### config.mk
export PLATFORM = asap7
export DESIGN_NAME = wb_regfile
export DESIGN_NICKNAME = d
export VERILOG_FILES = /design/src/rtl/wb_regfile.sv
export SDC_FILE = /design/constraint.sdc
export NUM_CORES = 2
export LEC_CHECK = 0
export ABC_AREA = 1
export BUFFER_PORTS_ARGS = -buffer_cell BUFx3_ASAP7_75t_R
export CAP_MARGIN = 30
export CORE_MARGIN = 1.5
export CORE_UTILIZATION = 52
export CORNER = WC
export CTS_CLUSTER_SIZE = 8
export DETAILED_ROUTE_END_ITERATION = 6
export PLACE_DENSITY = 0.82
export SLEW_MARGIN = 20
export SYNTH_ARGS = -nofsm -noshare
export SYNTH_HDL_FRONTEND = slang
export SYNTH_SLANG_ARGS = --single-unit
### constraint.sdc
# times in ps, capacitances in fF
create_clock -name clk -period 740 [get_ports clk]
set_clock_uncertainty 15 [all_clocks]
set_input_delay 74 -clock clk [delete_from_list [all_inputs] [get_ports clk]]
set_output_delay 74 -clock clk [all_outputs]
set_load 2 [all_outputs]
### src/rtl/wb_regfile.sv
// wb_regfile: write-back stage mux, 32x32 GPR array with two combinational read
// ports, and a committed-write counter for debug/performance monitoring.
// Optional feature macro: GPR_BYPASS_EN -- when defined, the read ports forward the
// value being written back in the same cycle (internal write-through).
module wb_regfile #(
    parameter int unsigned NREG  = 32,
    parameter int unsigned CNT_W = 32
) (
    input  logic             clk,
    input  logic             rst,
    input  logic             wb_en,
    input  logic [4:0]       gprDes_in,
    input  logic [31:0]      aluOut_in,
    input  logic [31:0]      memOut_in,
    input  logic             regW_in,
    input  logic             memToR_in,
    input  logic [4:0]       rs_addr,
    input  logic [4:0]       rt_addr,
    output logic [31:0]      rs_data,
    output logic [31:0]      rt_data,
    output logic [31:0]      wb_data,
    output logic             wb_we,
    output logic [CNT_W-1:0] wr_count
);

    // Addresses at or beyond NREG do not exist; they read 0 and never commit.
    localparam logic [5:0] NregW = 6'(NREG);

    logic [31:0]      gpr_q [NREG];
    logic [31:0]      gpr_d [NREG];
    logic [CNT_W-1:0] wr_count_q;
    logic [CNT_W-1:0] wr_count_d;
    logic [31:0]      rs_arr;
    logic [31:0]      rt_arr;

    // Write-back select and commit qualifier; commit is held off while in reset.
    always_comb begin
        wb_data = memToR_in ? memOut_in : aluOut_in;
        wb_we   = rst & wb_en & regW_in & (gprDes_in != 5'd0)
                  & ({1'b0, gprDes_in} < NregW);
    end

    // Next-state for the array: only the addressed register takes the new value.
    always_comb begin
        for (int i = 0; i < NREG; i++) begin
            gpr_d[i] = gpr_q[i];
        end
        for (int i = 1; i < NREG; i++) begin
            if (wb_we && (gprDes_in == 5'(i))) begin
                gpr_d[i] = wb_data;
            end
        end
    end

    // Next-state for the committed-write counter; wraps naturally.
    always_comb begin
        wr_count_d = wr_count_q;
        if (wb_we) begin
            wr_count_d = wr_count_q + CNT_W'(1);
        end
    end

    // State registers with asynchronous active-low clear.
    always_ff @(posedge clk or negedge rst) begin
        if (!rst) begin
            for (int i = 0; i < NREG; i++) begin
                gpr_q[i] <= '0;
            end
            wr_count_q <= '0;
        end else begin
            for (int i = 0; i < NREG; i++) begin
                gpr_q[i] <= gpr_d[i];
            end
            wr_count_q <= wr_count_d;
        end
    end

    // Raw array lookups; $0 is never written so index 0 is skipped and reads 0.
    always_comb begin
        rs_arr = '0;
        rt_arr = '0;
        for (int i = 1; i < NREG; i++) begin
            if (rs_addr == 5'(i)) begin
                rs_arr = gpr_q[i];
            end
            if (rt_addr == 5'(i)) begin
                rt_arr = gpr_q[i];
            end
        end
    end

    // Read port outputs, optionally forwarding the in-flight write-back value.
    always_comb begin
`ifdef GPR_BYPASS_EN
        rs_data = (wb_we && (rs_addr == gprDes_in)) ? wb_data : rs_arr;
        rt_data = (wb_we && (rt_addr == gprDes_in)) ? wb_data : rt_arr;
`else
        rs_data = rs_arr;
        rt_data = rt_arr;
`endif
        wr_count = wr_count_q;
    end

endmodule

==> flow_summary_export.csv <==
group,metric,value,unit
timing,actual_slew_at_the_worst_max_slew_pin,248,ps
timing,timing.final.crit_period,828,ps
timing,finalHoldViolations,0,
cells_and_area,final_cells,9235,
yosys,synth_comb_area_leader,"simple AND/OR/NAND/NOR gates",
status,failed_checks,"setup timing",
clock_network,clkLatencyLatePin,152,ps
clock_network,clock_tree.buffer_depth,3,
route,vias_after_detailed_routing,70900,
clock_network,clk_root_buffer_cell,"BUFx16f",
route,remaining_drc_errors,0,
yosys,post_synth_fa_ha_maj_area_fraction,0,%
worst_setup_path,setup.worst_path.start_class,"input pin",
floorplanning,io_pins,213,
floorplanning,die_area,2160,um^2
worst_setup_path,critPathCaptureType,"primary output",
worst_setup_path,critPathArrivalTime,739,ps
worst_setup_path,crit_chain,"BUFx3 > NOR2x1 > NAND3x1 > BUFx2 > NOR2x1 > NOR2x1 > NAND3x1 > AOI21x1 > AOI21x1 > OAI21x1 > NAND3x1 > NOR3x1 > NAND3x1 > NOR3x1 > NAND3x1 > NOR3x1 > NAND3x1 > OAI21x1 > NAND2x1 > BUFx3",
placed_design,place_ws,-75.8,ps
worst_setup_path,timing.rr.start,"wr_count[1]",
yosys,yosysWarnings,1,
placed_design,dp.cells,8970,
grt,wire_length_of_the_first_global_routing_pass,34800,um
timing,final-setup-viol-count,64,
clock_network,tritoncts.num_buffers,145,
worst_setup_path,path_common_cell,"NAND3x1",
floorplanning,fp.dieW,46.4,um
timing,setup_tns_final,-3800,ps
timing,headroom_to_the_max_slew_limit,22.6,%
route,drt-pass1-iter-count,7,
route,drt_wl_total,22800,um
route,drt_iter0_markers,1923,
worst_hold_path,hold_end,"wr_count[13]",
cells_and_area,finalCoreUtilization,60.7,%
grt,via_count_of_the_first_global_routing_pass,63000,
yosys,yosys.area_share.xor_xnor,0.394,%
cells_and_area,n_antenna_cell,0,
yosys,ys_types,32,
floorplanning,dieHeight,46.4,um
route,wl_per_cell,2.47,um
cells_and_area,post_route_cells_drive_above_1_share,19.8,%
route,route.detailed.vias_per_inst,7.67,
timing,finalMaxSlewViolations,0,
run,drv_cap,0,
placed_design,hpwlAfterDp,17100,um
clock_network,clk_transition_reported_paths,15,ps
yosys,yosys.area_share.simple,34.2,%
status,status,"finished with violations",
worst_setup_path,timing.critical_path.max_delay_family,"simple AND/OR/NAND/NOR gates",
worst_hold_path,worstHoldPathType,"in2reg",
worst_setup_path,rrSetupSlack,25,ps
grt,global_route.overflow_total,0,
placed_design,finalWeightedCongestion,0.594,
grt,grt_start_max_net_pins,93,
worst_setup_path,worstPathMaxFanout,8,
clock_network,cts_num_sinks,1024,
clock_network,tritoncts,"built",
yosys,mappedNetlistArea,981,um^2
worst_setup_path,critPathRequiredTime,651,ps
worst_setup_path,crit_path_max_cell_delay,64,ps
placed_design,place.port_buffers,212,
floorplanning,start_util,52.3,%
worst_setup_path,reg2regPathDepth,17,
timing,final.setup.worst_slack,-88.1,ps
route,antenna_left,0,
grt,grtUsageTotal,12.4,%
clock_network,ctsHtreeMaxLevel,4,
worst_hold_path,worst_hold_path.num_cells,5,
floorplanning,placement_rows,160,
yosys,syn_inst,7457,
worst_setup_path,rr_endpoint,"wr_count[26]",
worst_setup_path,critPathKind,"in2out",
pwr,max-vdd-ir-drop,2850,uV
worst_setup_path,critical_path_cell_with_the_highest_stage_delay,"BUFx2",
worst_hold_path,hold_path_startpoint,"gprDes_in[4]",
floorplanning,core_area,1880,um^2
yosys,yosys_register_bits,1024,
timing,rsz0062_at_grt,"true",
timing,timing.fmax,1210,MHz
timing,min_period_over_period,112,%
pwr,powerDensity,3480,nW/um^2
pwr,leakagePower,13300,nW
yosys,synth_area_per_cell,0.132,um^2
worst_setup_path,crit_buf_inv,3,
yosys,synth_compound_area_share,18.1,%
yosys,synth_sequential_area_ratio,39.6,%
cells_and_area,synthToLayoutAreaGrowth,16.0,%
cells_and_area,final_net_count,8905,
[how the worst max path moves through the flow]
stage,from,end,slack (ps),cells past startpoint
finish,rt_addr[3],rt_data[27],-88,20
global route,gpr_q[837],rt_data[5],-106,16
CTS,gpr_q[842],rt_data[10],-78,16
detailed placement,rs_addr[0],rs_data[11],-76,17
global placement,rs_addr[0],rs_data[17],-71,17
floorplan,rs_addr[4],rs_data[10],54,20
[per-stage QoR]
stage	power [W]	cell area (um^2)	hold slack, ps
5_1_grt	0.00406	1140	22.8
3_5_place_dp	0.00177	1060	80.1
6_report	0.00396	1140	27.9
3_3_place_gp	0.00176	1060	77.4
2_1_floorplan	0.00162	1030	30.8
4_1_cts	0.00395	1130	8.59
[worst register-to-register path, stage delays in order, from the launching register on]
cell and delay [ps]:
DFFASRHQNx1 102, INVx4 23, AND3x1 39, AND3x2 48, AND5x2 60, NAND2x2 22
NOR2x2 22, INVx3 19, NOR2x2 21, NAND2x2 21, NOR2x2 34, NAND2x2 30
NOR2x2 36, NAND2x2 27, NOR2x2 26, AND3x2 53, AND3x2 46, XOR2x1 30
[metal layers]
layer	vias to the layer above	track usage, %	routed length [um]
M3	5736	25.3	11200
M1	25400	-	-
M7	-	0	0
M2	39300	30.4	7570
M4	439	3.20	3550
M6	0	0	2
M5	2	1.98	468
[area by class of cell]
cell class	instances	area, um^2
clock inverters	11	3.00
repair buffers	742	73.1
flip-flops and latches	1024	388
inverters	789	35.0
tie cells	1024	44.8
fillers	8438	737
well taps	401	11.7
clock buffers	149	65.1
multi-input cells	5095	517
[cell usage in the layout, fill, tap and decap left out, types with 5 or more instances in the layout]
master,netlist,layout
NOR2x1,1272,1270
NOR3x1,257,257
INVx8,0,5
BUFx6f,7,149
OAI21x1,129,129
DFFASRHQNx1,1024,1024
CKINVDCx12,0,6
BUFx24,0,149
BUFx4f,3,7
NAND2x2,5,5
AND3x1,57,57
INVx1,770,766
OA21x2,496,496
AOI221x1,64,64
AND4x1,7,7
AO32x1,55,55
AND2x2,284,284
INVx2,12,16
TIEHIx1,1,1024
XOR2x2,23,23
NAND2x1,1101,1101
OR5x1,6,6
NAND3x1,327,326
INVx4,5,5
AO21x1,802,802
AOI21x1,195,195
BUFx5,0,35
NOR2x2,7,9
BUFx2,519,226
BUFx3,19,317
[Yosys cell counts]
cell         instances  area share (%)
INVx3                2           0.015
NOR3x1             257             4.2
AND3x1              57            0.51
NOR2x1            1272              11
XOR2x1               1           0.018
INVx1              770             3.4
AO21x1             802             7.2
NAND2x1           1101             9.8
AO32x1              55            0.65
NAND2x2              5           0.074
INVx2               12           0.071
AND3x2               4           0.042
BUFx2              519             3.9
NOR2x2               7            0.10
XOR2x2              23            0.38
OAI21x1            129             1.5
OA21x2             496             5.2
NAND3x1            327             5.3
AND5x2               1           0.030
DFFASRHQNx1       1024              40
BUFx3               19            0.17
TIEHIx1              1          0.0045
AND2x2             284             2.5
AND5x1               1           0.012
AND4x1               7           0.073
AOI21x1            195             2.3
OR5x1                6           0.071
BUFx4f               3           0.036
AOI221x1            64             1.3
OR3x1                1          0.0089
BUFx6f               7            0.10
INVx4                5           0.045
[registers in the layout, summed over array words and instances, names as in the netlist]
name      cells
gpr_q       992
wr_count     32
[where the power goes]
group | switching [W] | internal (W) | total, W
logic | 0.000382 | 0.000243 | 0.000635
registers | 0.0000714 | 0.00107 | 0.00115
clock network | 0.000585 | 0.00159 | 0.00218
total | 0.00104 | 0.00291 | 0.00396
[kinds of logic after synthesis]
| logic type | count (synthesis) |
|---|---|
| buf+inv | 1337 |
| other cells | 1 |
| compound gates | 1741 |
| simple gates | 3330 |
| flops | 1024 |
| xor+xnor | 24 |
[repair_timing]
| action | CTS | global route |
|---|---|---|
| endpoints found under the hold margin | 248 | 0 |
| setup buffers | 37 | 55 |
| gates resized for setup | 3 | 5 |
| pin swaps | 11 | 14 |
| hold buffers | 3 | 0 |
| setup endpoints to repair | 64 | 65 |
Note: power is estimated with default switching activity, not from simulation.
